`src/rtl/serial_clock_gen.sv`:
```
// Serial clock generator: produces a programmable-rate sclk in frames of
// frame_len+1 periods, with lead/trail/sample/shift strobes aligned to the
// sclk edges, optional back-to-back frame chaining, and synchronous abort.
module serial_clock_gen #(
  parameter int DIV_W = 8,
  parameter int LEN_W = 4
) (
  input  logic             clk,
  input  logic             rst_n,
  input  logic [DIV_W-1:0] div,
  input  logic [LEN_W-1:0] frame_len,
  input  logic             cpol,
  input  logic             cpha,
  input  logic             cont,
  input  logic             start,
  input  logic             stop,
  output logic             sclk,
  output logic             lead,
  output logic             trail,
  output logic             sample,
  output logic             shift,
  output logic             frame_start,
  output logic             done,
  output logic             busy,
  output logic [LEN_W-1:0] bit_idx
);

  typedef enum logic {IDLE, RUN} state_t;

  state_t           state, state_next;
  logic [DIV_W-1:0] div_q, hc;
  logic [LEN_W-1:0] len_q;
  logic             cpol_q, cpha_q;
  // One extra bit so 2*(len_q+1) toggles fit even at the maximum frame_len.
  logic [LEN_W:0]   edge_cnt;

  logic accept, tick, lead_edge, trail_edge, last_edge, relatch;

  // Next-state decode and edge classification for the current cycle.
  always_comb begin
    // NOTE: every output of this block gets a default first, so no path can leave one unassigned and infer a latch.
    state_next = state;
    accept     = 1'b0;
    tick       = 1'b0;
    lead_edge  = 1'b0;
    trail_edge = 1'b0;
    last_edge  = 1'b0;
    unique case (state)
      IDLE: begin
        if (start && !stop) begin
          accept     = 1'b1;
          state_next = RUN;
        end
      end
      RUN: begin
        if (stop) begin
          state_next = IDLE;
        end else if (hc == div_q) begin
          tick       = 1'b1;
          // Even toggle count: sclk is at idle level, so this toggle leaves it.
          lead_edge  = ~edge_cnt[0];
          trail_edge = edge_cnt[0];
          last_edge  = (edge_cnt == {len_q, 1'b1});
          if (last_edge && !cont) state_next = IDLE;
        end
      end
      default: state_next = IDLE;
    endcase
  end

  // A new frame's configuration is captured on accept and on a chained done.
  assign relatch = accept | (last_edge & cont);

  // State, counters, latched configuration and registered outputs.
  always_ff @(posedge clk or negedge rst_n) begin
    // NOTE: the latched configuration is a handful of flops, not a memory, so it is reset along with everything else.
    if (!rst_n) begin
      state       <= IDLE;
      div_q       <= '0;
      len_q       <= '0;
      cpol_q      <= 1'b0;
      cpha_q      <= 1'b0;
      hc          <= '0;
      edge_cnt    <= '0;
      sclk        <= 1'b0;
      lead        <= 1'b0;
      trail       <= 1'b0;
      sample      <= 1'b0;
      shift       <= 1'b0;
      frame_start <= 1'b0;
      done        <= 1'b0;
      busy        <= 1'b0;
      bit_idx     <= '0;
    end else begin
      // NOTE: non-blocking assignments so every register samples pre-edge values.
      state       <= state_next;
      busy        <= (state_next == RUN);
      lead        <= lead_edge;
      trail       <= trail_edge;
      sample      <= cpha_q ? trail_edge : lead_edge;
      shift       <= cpha_q ? lead_edge : trail_edge;
      frame_start <= lead_edge && (edge_cnt == '0);
      done        <= last_edge;

      if (relatch) begin
        div_q    <= div;
        len_q    <= frame_len;
        cpol_q   <= cpol;
        cpha_q   <= cpha;
        hc       <= '0;
        edge_cnt <= '0;
      end else if (tick) begin
        hc       <= '0;
        edge_cnt <= edge_cnt + 1'b1;
      end else if (state == RUN) begin
        hc <= hc + 1'b1;
      end else begin
        hc       <= '0;
        edge_cnt <= '0;
      end

      if (state == IDLE) begin
        sclk <= cpol;
      end else if (stop) begin
        sclk <= cpol_q;
      end else if (tick) begin
        sclk <= lead_edge ? ~cpol_q : cpol_q;
      end

      if (state_next != RUN || relatch) begin
        bit_idx <= '0;
      end else if (trail_edge) begin
        bit_idx <= (bit_idx == len_q) ? len_q : bit_idx + 1'b1;
      end
    end
  end

endmodule

```
`config.mk`:
```
export PLATFORM = ihp-sg13g2
export DESIGN_NAME = serial_clock_gen
export DESIGN_NICKNAME = d
export VERILOG_FILES = /design/src/rtl/serial_clock_gen.sv
export SDC_FILE = /design/constraint.sdc
export NUM_CORES = 1
export LEC_CHECK = 0
export ABC_AREA = 0
export ABC_CLOCK_PERIOD_IN_PS = 1700
export BUFFER_PORTS_ARGS = -buffer_cell sg13g2_buf_2
export CORE_AREA = 20 20 111 114
export DETAILED_ROUTE_END_ITERATION = 10
export DIE_AREA = 0 0 131 134
export PLACE_DENSITY = 0.68
export SLEW_MARGIN = 20
export SYNTH_ARGS = -nofsm -noshare
export SYNTH_HDL_FRONTEND = slang
export SYNTH_SLANG_ARGS = --single-unit
export TNS_END_PERCENT = 20
```
`constraint.sdc`:
```
create_clock -name clk -period 1.7 [get_ports clk]
set_clock_uncertainty 0.2 [all_clocks]
set_input_delay 0 -clock clk [delete_from_list [all_inputs] [get_ports clk]]
set_output_delay 0 -clock clk [all_outputs]
set_load 0.01 [all_outputs]
```
==> metrics, run 1 <==
status=finished, final reports clean; final setup margin=77.26 ps; Worst EP required=1610 ps; Remaining DRCs=0; Critical Path End Type=flop; synthesized flop and latch total=39; Detailed Route Iter0 Violations=65; antenna violations before repair=0; Synthesis Warnings=1; CTS tree=done; total global-route track usage=5.157%; Cell Rows=24; syn_nets=207; Crit Path Class=flop to flop; Hold Crit Start=stop; worst-path fanout max=8; Tapcells=0; DP Cell Count=237; antenna cell count=0; Yosys top cell area share=52.49%; Crit Reg-Reg Endpoint=div_q[1]; via/cell ratio=5.690; Boundary Pins=31; Worst Max-Slew Pin Slew=268.3 ps; max-fanout violation count=0; full die area=17550 µm²; WL Metal4=71 µm; startpoint types=flop; Period Utilization, post-route=95.46%; post-route ant nets=0; root buf cell=buf_4; number of global-route vias before repair=1642; GRT overflow=0; Metal3 WL post-DR=2.751 mm; Hold Path Stages=3; WP buf/inv=2; Post-Layout Cell Count=274; family with the most delay on the worst path=simple AND/OR/NAND/NOR gates; Setup WS pre-CTS=39.60 ps; Leak=259.2 nW; wire per inst=22.13 µm; final hold vios=0; Port Buffer Count=30; R2R Setup Slk=80 ps; Fillers=456; Starting Density=44.22%; die width=131 µm; core box area=8230 µm²; first-pass GRT wire length=10.07 mm; Pins Over Slew Limit=0; most common cell after layout, fill and taps aside=buf_1; 1st-pass router iterations=4; fmax=616.2 MHz; most frequent cells in the layout=buf_1 (33), dfrbpq_1 (32), buf_2 (31); Worst-path clk slew=40 ps; wire length on Metal2=3.240 mm; Hold Path Class=input port to flop; GPL Wtd Cong=0.4862; sequential area share after synthesis=52.49%; Layout Area Growth over Synthesis=23.78%; Setup TNS Final=0 ps; Via Count=1559; H-tree level count=3; fin nets=294; worst-case reg-to-reg path depth=7; top cells by area, synth=dfrbpq_1 (52%), mux2_1 (7.5%), xnor2_1 (6.4%); synth unique cells=29; Post-Syn Area=3640 µm²; DRT Wirelength=6.063 mm; largest net degree at the start of global routing=9; CP Data Arrival Time=1530 ps; FF-to-FF Start=edge_cnt[3]; CTS Buf Count=9; final setup vio count=0; Max VDD drop=0.004804 V; slowest stage delay, CP=250 ps; Pwr Density=441.7 nW/µm²; Synth Instances=188; DP HPWL=4.509 mm; TritonCTS Sinks=39; critical path's slowest cell=or4_1; Final min period=1623 ps; Rel. slew slack=89.30%; die extent in y=134 µm; cell accounting for the most synthesized area=dfrbpq_1; max cap viols=0; maximum clock insertion buffer count=2; clock latency on the worst-skew pair=230 ps; Hold Path End=state; Mean Syn Cell Area=19.36 µm²; CP cell instances=buf_1, nand2b_1, nand4_1, or4_1, o21ai_1, buf_2, mux2_2; share of layout cells above drive strength 1=18.98%
-- worst max path at each step --
stage | startpoint | to | depth (start not counted)
finish | edge_cnt[3] | div_q[1] | 7
global route | edge_cnt[3] | div_q[1] | 7
CTS | hc[0] | state | 6
detailed placement | hc[0] | cpha_q | 6
global placement | edge_cnt[4] | div_q[1] | 6
floorplan | hc[0] | len_q[2] | 7
-- kinds of logic (layout without fill, tap and decap cells) --
family                 after synthesis  in the layout  synth area share, %
buffers and inverters               13             99                3.739
AO/OA/AOI/OAI                       22             22                7.328
multiplexers                        19             19                9.671
XOR/XNOR                            21             21                8.375
flip-flops                          39             39                52.49
AND/OR/NAND/NOR                     74             74                18.39
-- state kept, by name (all words and copies together), names as in the netlist, 4 cells and up --
name	cells
div_q	8
hc	8
bit_idx	4
len_q	4
edge_cnt	5
-- synthesized netlist by cell type --
cell and n:
nor4_2 1, a21o_1 8, o21ai_1 5, buf_1 2, buf_4 2, and3_1 1, nand3b_1 1, nor3_1 3
xnor2_1 16, nand2_1 14, mux2_2 4, a221oi_1 7, or2_1 3, buf_16 1, or4_1 1, and4_1 2
mux2_1 15, inv_1 7, and2_1 3, nand2b_1 7, buf_2 1, dfrbpq_1 39, nand3_1 6, nor2b_1 5
a21oi_1 2, nor2_1 17, nand4_1 8, xor2_1 5, nor4_1 2
-- tightest hold or removal path, stage by stage --
cell	delay, ps
dlygate4sd3_1	360
buf_2	100
a21oi_1	30
-- per-layer routing --
metal / global-route usage (%) / vias to the layer above / share of wire (%)
Metal1: - / 863 / -
Metal4: 0 / 0 / 1.2
Metal2: 12.77 / 684 / 53
Metal5: 0 / - / 0
Metal3: 8.448 / 12 / 45
-- power breakdown --
group          internal, mW  switching, mW  total, mW
logic                 0.141         0.0938      0.235
registers              1.32         0.0348       1.36
clock network         0.195          0.200      0.395
total                  1.66          0.328       1.99
-- through the flow --
stage                     util (%)  total power, mW  instance area [µm²]  hold WS (ps)
after global placement       48.57            1.573                 3997        -64.05
after global routing         54.74            2.066                 4505         104.3
after detailed placement     48.57            1.576                 3997        -59.18
after CTS                    53.79            1.995                 4427         45.35
final                        54.74            1.990                 4505         96.18
after floorplan                  -            1.505                 3640        -147.3
-- layout make-up --
cell class                 count  area, µm²  share of cell area, %
multi-input combinational    136       1593                  35.36
clock inverter                 1      5.443                 0.1208
inverter                       7      38.10                 0.8458
timing repair buffer          82      814.7                  18.08
sequential                    39       1923                  42.69
clock buffer                   9      130.6                  2.900
-- repair_timing --
item                       4_1_cts  5_1_grt
hold endpoints to repair        35        1
setup endpoints to repair        0       13
hold buffers                    18        1
resized for setup                0        7
setup buffers                    0        9
(Power assumes the default switching activity.)
==> run 2, diff against run 1 <==
--- a/config.mk
+++ b/config.mk
@@ -6,7 +6,7 @@
 export NUM_CORES = 1
 export LEC_CHECK = 0
 export ABC_AREA = 0
-export ABC_CLOCK_PERIOD_IN_PS = 1700
+export ABC_CLOCK_PERIOD_IN_PS = 1350
 export BUFFER_PORTS_ARGS = -buffer_cell sg13g2_buf_2
 export CORE_AREA = 20 20 111 114
 export DETAILED_ROUTE_END_ITERATION = 10
==> constraint.sdc (replaced) <==
create_clock -name clk -period 1.35 [get_ports clk]
set_clock_uncertainty 0.2 [all_clocks]
set_input_delay 0 -clock clk [delete_from_list [all_inputs] [get_ports clk]]
set_output_delay 0 -clock clk [all_outputs]
set_load 0.01 [all_outputs]
==> run 2 against run 1 <==
Net effect:
- the flow now finishes with violations (setup timing)
- flip-flop and latch count unchanged
- highest routed layer unchanged
- count of clock-buffer cells in the layout up 6
- clock power up 43%
==> metrics, run 2 (same netlist as run 1, synthesis figures left out) <==
status=complete, but fails checks; failing checks=setup timing; Rel. slew slack=90.84% (+1.5 points); multi-input logic area=1635 µm² (+2.6%); Port Buffer Count=30 (unchanged); Worst EP required=1270 ps (-340 ps); Pwr Density=529.6 nW/µm² (+20%); Largest regs=div_q (8), hc (8), edge_cnt (5); antenna cell count=0 (unchanged); wire per inst=21.31 µm (-3.7%); startpoint types=flop; H-tree level count=3 (unchanged); maximum clock insertion buffer count=2 (unchanged); R2R Setup Slk=-180 ps (-260 ps); FF-to-FF Start=edge_cnt[4]; Period Utilization, post-route=113.4% (+18 points); Hold Path Stages=3 (unchanged); Remaining DRCs=0 (unchanged); via/cell ratio=5.345 (-6.1%); Tapcells=0 (unchanged); Leak=231.2 nW (-11%); number of global-route vias before repair=1863 (+13%); clock latency on the worst-skew pair=230 ps (about the same); RSZ-0062 raised after global routing=yes; final setup margin=-180.9 ps (-258.2 ps); die extent in y=134 µm (unchanged); most common cell after layout, fill and taps aside=buf_1; Cell Rows=24 (unchanged); fin nets=336 (+14%); GRT overflow=0 (unchanged); core box area=8230 µm² (unchanged); root buf cell=buf_4; Fillers=453 (-0.66%); Area after DPL=4324 µm² (+8.2%); Boundary Pins=31 (unchanged); Crit Path Class=flop to flop; total global-route track usage=5.773% (+0.62 points); Hold Path Class=input port to flop; Worst Max-Slew Pin Slew=229.6 ps (-38.72 ps); first-pass GRT wire length=11.18 mm (+11%); fmax=653.2 MHz (+6.0%); Critical Path End Type=flop; register area=1934 µm² (+0.57%); DRT Wirelength=6.861 mm (+13%); antenna violations before repair=0 (unchanged); worst-path fanout max=3 (-5); Layout Area Growth over Synthesis=36.74%; full die area=17550 µm² (unchanged); final hold vios=0 (unchanged); post-route ant nets=0 (unchanged); Max VDD drop=0.005160 V (+7.4%); share of layout cells above drive strength 1=25.16% (+6.2 points); CP Data Arrival Time=1450 ps (-80 ps); CTS Buf Count=9 (unchanged); post-route cell area=4977 µm² (+10%); final setup vio count=21 (+21); max-fanout violation count=0 (unchanged); worst setup path end=cpol_q; die width=131 µm (unchanged); Via Count=1721 (+10%); worst-case reg-to-reg path depth=7 (unchanged); Pins Over Slew Limit=0 (unchanged); 1st-pass router iterations=4 (unchanged); most frequent cells in the layout=buf_1 (67), buf_2 (40), dfrbpq_1 (26); Detailed Route Iter0 Violations=79 (+22%); largest net degree at the start of global routing=9 (unchanged); GPL Wtd Cong=0.4813 (-1.0%); Starting Density=44.22% (unchanged); DP HPWL=5.222 mm (+16%); CTS tree=done; Crit Reg-Reg Endpoint=cpol_q; CP Launch Point=edge_cnt[4]; max cap viols=0 (unchanged); Setup WS pre-CTS=-242.2 ps (-281.8 ps); Worst-path clk slew=40 ps (about the same); Final min period=1531 ps (-91.83 ps); TritonCTS Sinks=39 (unchanged)
## run 2: critical path: stages (launching register included)
cell	delay (ps)
dfrbpq_2	200
xnor2_1	100
nand4_1	180
or4_1	250
o21ai_1	90
buf_2	110
buf_2	110
mux2_2	180
## run 2: area by class of cell
class                           count  area share, %
Clock buffer                       15          3.500
Clock inverter                      1         0.1094
Inverter                            7         0.7656
Multi-Input combinational cell    136          32.85
Sequential cell                    39          38.86
Timing Repair Buffer              124          23.92
## run 2: layer usage
metal | vias up | routed length (µm) | GRT usage, % | part of all wire (%)
Metal4 | 0 | 82 | 0 | 1.2
Metal5 | - | 0 | 0 | 0
Metal2 | 753 | 3938 | 15.55 | 57
Metal3 | 15 | 2840 | 8.548 | 41
Metal1 | 953 | - | - | -
## run 2: through the flow
stage                     power [mW]  cells  hold slack [ps]  TNS (ps)  util (%)
after detailed placement       2.032    276           -49.36     -3239     52.54
final                          2.636    322            75.67     -2394     60.47
after global routing           2.739    322            86.16     -4142     60.47
after floorplan                1.896    188           -147.3     -2238         -
after CTS                      2.647    317            62.79     -4994     59.28
after global placement         2.018    276           -53.48     -2408     52.54
## run 2: what timing repair did
| item | in CTS | in global routing |
|---|---|---|
| endpoints found under the setup margin | 23 | 39 |
| setup buffers | 7 | 12 |
| hold endpoints to repair | 39 | 0 |
| pin swaps | 10 | 14 |
| hold buffers | 18 | 0 |
| resized for setup | 10 | 16 |
## run 2: how the worst min path moves through the flow
stage / end / slack, ps / startpoint
after detailed placement: state / -50 / stop
final: state / 80 / stop
after floorplan: state / -150 / stop
after global placement: state / -50 / stop
after global routing: div_q[5] / 90 / rst_n
after CTS: state / 60 / stop
## run 2: where the power goes
group	internal, mW	total, mW	switching, mW
combinational	0.211	0.357	0.145
sequential	1.67	1.71	0.0390
clock	0.296	0.566	0.269
total	2.18	2.64	0.454
==> run 3, diff against run 2 <==
--- a/config.mk
+++ b/config.mk
@@ -6,12 +6,13 @@
 export NUM_CORES = 1
 export LEC_CHECK = 0
 export ABC_AREA = 0
-export ABC_CLOCK_PERIOD_IN_PS = 1350
+export ABC_CLOCK_PERIOD_IN_PS = 1700
 export BUFFER_PORTS_ARGS = -buffer_cell sg13g2_buf_2
 export CORE_AREA = 20 20 111 114
 export DETAILED_ROUTE_END_ITERATION = 10
 export DIE_AREA = 0 0 131 134
-export PLACE_DENSITY = 0.68
+export PLACE_DENSITY = 0.66
+export SETUP_SLACK_MARGIN = 0.4
 export SLEW_MARGIN = 20
 export SYNTH_ARGS = -nofsm -noshare
 export SYNTH_HDL_FRONTEND = slang
==> constraint.sdc (replaced) <==
create_clock -name clk -period 1.7 [get_ports clk]
set_clock_uncertainty 0.2 [all_clocks]
set_input_delay 0 -clock clk [delete_from_list [all_inputs] [get_ports clk]]
set_output_delay 0 -clock clk [all_outputs]
set_load 0.01 [all_outputs]
==> run 3 against run 2 <==
Net effect:
- the run now ends clean
- critical path depth is 1 lower
- cell area is 7.5% lower
- combinational power is 33% lower
- largest power group unchanged
==> metrics, run 3 (same netlist as run 1, synthesis figures left out) <==
Period Utilization, post-route=89.92% (-23 points); Detailed Route Iter0 Violations=48 (-39%); GRT overflow=0 (unchanged); Boundary Pins=31 (unchanged); number of global-route vias before repair=1681 (-9.8%); final hold vios=0 (unchanged); Worst-path clk slew=40 ps (about the same); most common cell after layout, fill and taps aside=buf_1; maximum clock insertion buffer count=2 (unchanged); Hold Path Class=input port to flop; via/cell ratio=5.816 (+8.8%); Rel. slew slack=90.81% (about the same); Setup TNS Final=0 ps (+2394 ps); Setup WS pre-CTS=29.39 ps (+271.6 ps); Fillers=444 (-2.0%); Cell Rows=24 (unchanged); RSZ-0062 raised after global routing=yes; startpoint types=flop; Port Buffer Count=30 (unchanged); core box area=8230 µm² (unchanged); Pins Over Slew Limit=0 (unchanged); worst-path fanout max=6 (+3); Worst Max-Slew Pin Slew=230.5 ps (+0.9072 ps); Critical Path End Type=flop; GPL Wtd Cong=0.4855 (+0.87%); post-route ant nets=0 (unchanged); Tapcells=0 (unchanged); Crit Path Class=flop to flop; TritonCTS Sinks=39 (unchanged); fmax=654.2 MHz (+0.15%); Max VDD drop=0.003362 V (-35%); CTS tree=done; antenna violations before repair=0 (unchanged); register area=1936 µm² (about the same); total global-route track usage=5.332% (-0.44 points); worst hold slack=72.70 ps (-2.971 ps); full die area=17550 µm² (unchanged); Starting Density=44.22% (unchanged); Worst EP required=1610 ps (+340 ps); first-pass GRT wire length=10.25 mm (-8.3%); Area after DPL=4012 µm² (-7.2%); die extent in y=134 µm (unchanged); status=finished, final reports clean; Remaining DRCs=0 (unchanged); max cap viols=0 (unchanged); Final Util=55.95% (-4.5 points); H-tree level count=3 (unchanged); clock latency on the worst-skew pair=230 ps (about the same); root buf cell=buf_4; post-route cell area=4605 µm² (-7.5%); final setup vio count=0 (-100%); Layout Area Growth over Synthesis=26.52%; multi-input logic area=1597 µm² (-2.3%); max-fanout violation count=0 (unchanged); most frequent cells in the layout=buf_1 (38), buf_2 (33), dfrbpq_1 (25); share of layout cells above drive strength 1=22.61% (-2.5 points); DRT Wirelength=6.406 mm (-6.6%); antenna cell count=0 (unchanged); largest net degree at the start of global routing=9 (unchanged); Via Count=1646 (-4.4%); Final min period=1529 ps (-2.255 ps); DP HPWL=4.749 mm (-9.1%); fin nets=297 (-12%); CP Data Arrival Time=1440 ps (about the same); Largest regs=div_q (8), hc (8), edge_cnt (5); Leak=254.6 nW (+10%); wire per inst=22.64 µm (+6.2%); final setup margin=171.3 ps (+352.3 ps); die width=131 µm (unchanged); Pwr Density=445.4 nW/µm² (-16%); 1st-pass router iterations=4 (unchanged); CTS Buf Count=9 (unchanged)
==> run 3: timing repair <==
item,4_1_cts,5_1_grt
gates resized for setup,12,2
setup buffers,11,1
setup endpoints to repair,35,37
hold buffers,16,2
endpoints found under the hold margin,39,7
gates cloned,0,0
pin swaps,5,4
==> run 3: critical path, cell delays in order (launching register included) <==
cell	delay, ps
dfrbpq_1	200
nand2b_1	70
nand4_1	180
or4_1	230
o21ai_1	170
buf_4	180
mux2_2	180
==> run 3: per-stage QoR <==
step / instances / power (mW)
floorplan: 188 / 1.506
global placement: 237 / 1.573
detailed placement: 237 / 1.576
CTS: 280 / 2.064
global route: 283 / 2.130
finish: 283 / 2.051
==> run 3: final timing paths <==
| kind | start | endpoint | slack (ps) | depth (start not counted) |
|---|---|---|---|---|
| worst max-delay path | edge_cnt[1] | div_q[1] | 170 | 6 |
| worst min-delay path | stop | div_q[4] | 70 | 6 |
| worst max register to register | edge_cnt[1] | div_q[1] | 170 | 6 |
| worst min register to register | hc[0] | hc[0] | 90 | 1 |
| max in group asynchronous | rst_n | lead | 700 | 4 |
| min in group asynchronous | rst_n | div_q[6] | 150 | 2 |
==> run 3: layer usage <==
metal,track usage [%],vias up,part of all wire (%),routed length [µm]
Metal1,-,880,-,-
Metal2,14.01,740,56,3590
Metal3,8.149,26,43,2752
Metal4,0,0,0.98,63
Metal5,0,-,0,0
==> run 3: cell type report <==
cell class	count	share of cell area [%]
inverter	7	0.8274
sequential	39	42.04
timing repair buffer	85	18.56
clock buffer	15	3.782
clock inverter	1	0.1182
multi-input combinational	136	34.67
==> run 3: power breakdown <==
| part | total (mW) | switching [mW] | internal (mW) |
|---|---|---|---|
| logic | 0.238 | 0.0962 | 0.142 |
| clock network | 0.450 | 0.214 | 0.235 |
| registers | 1.36 | 0.0332 | 1.33 |
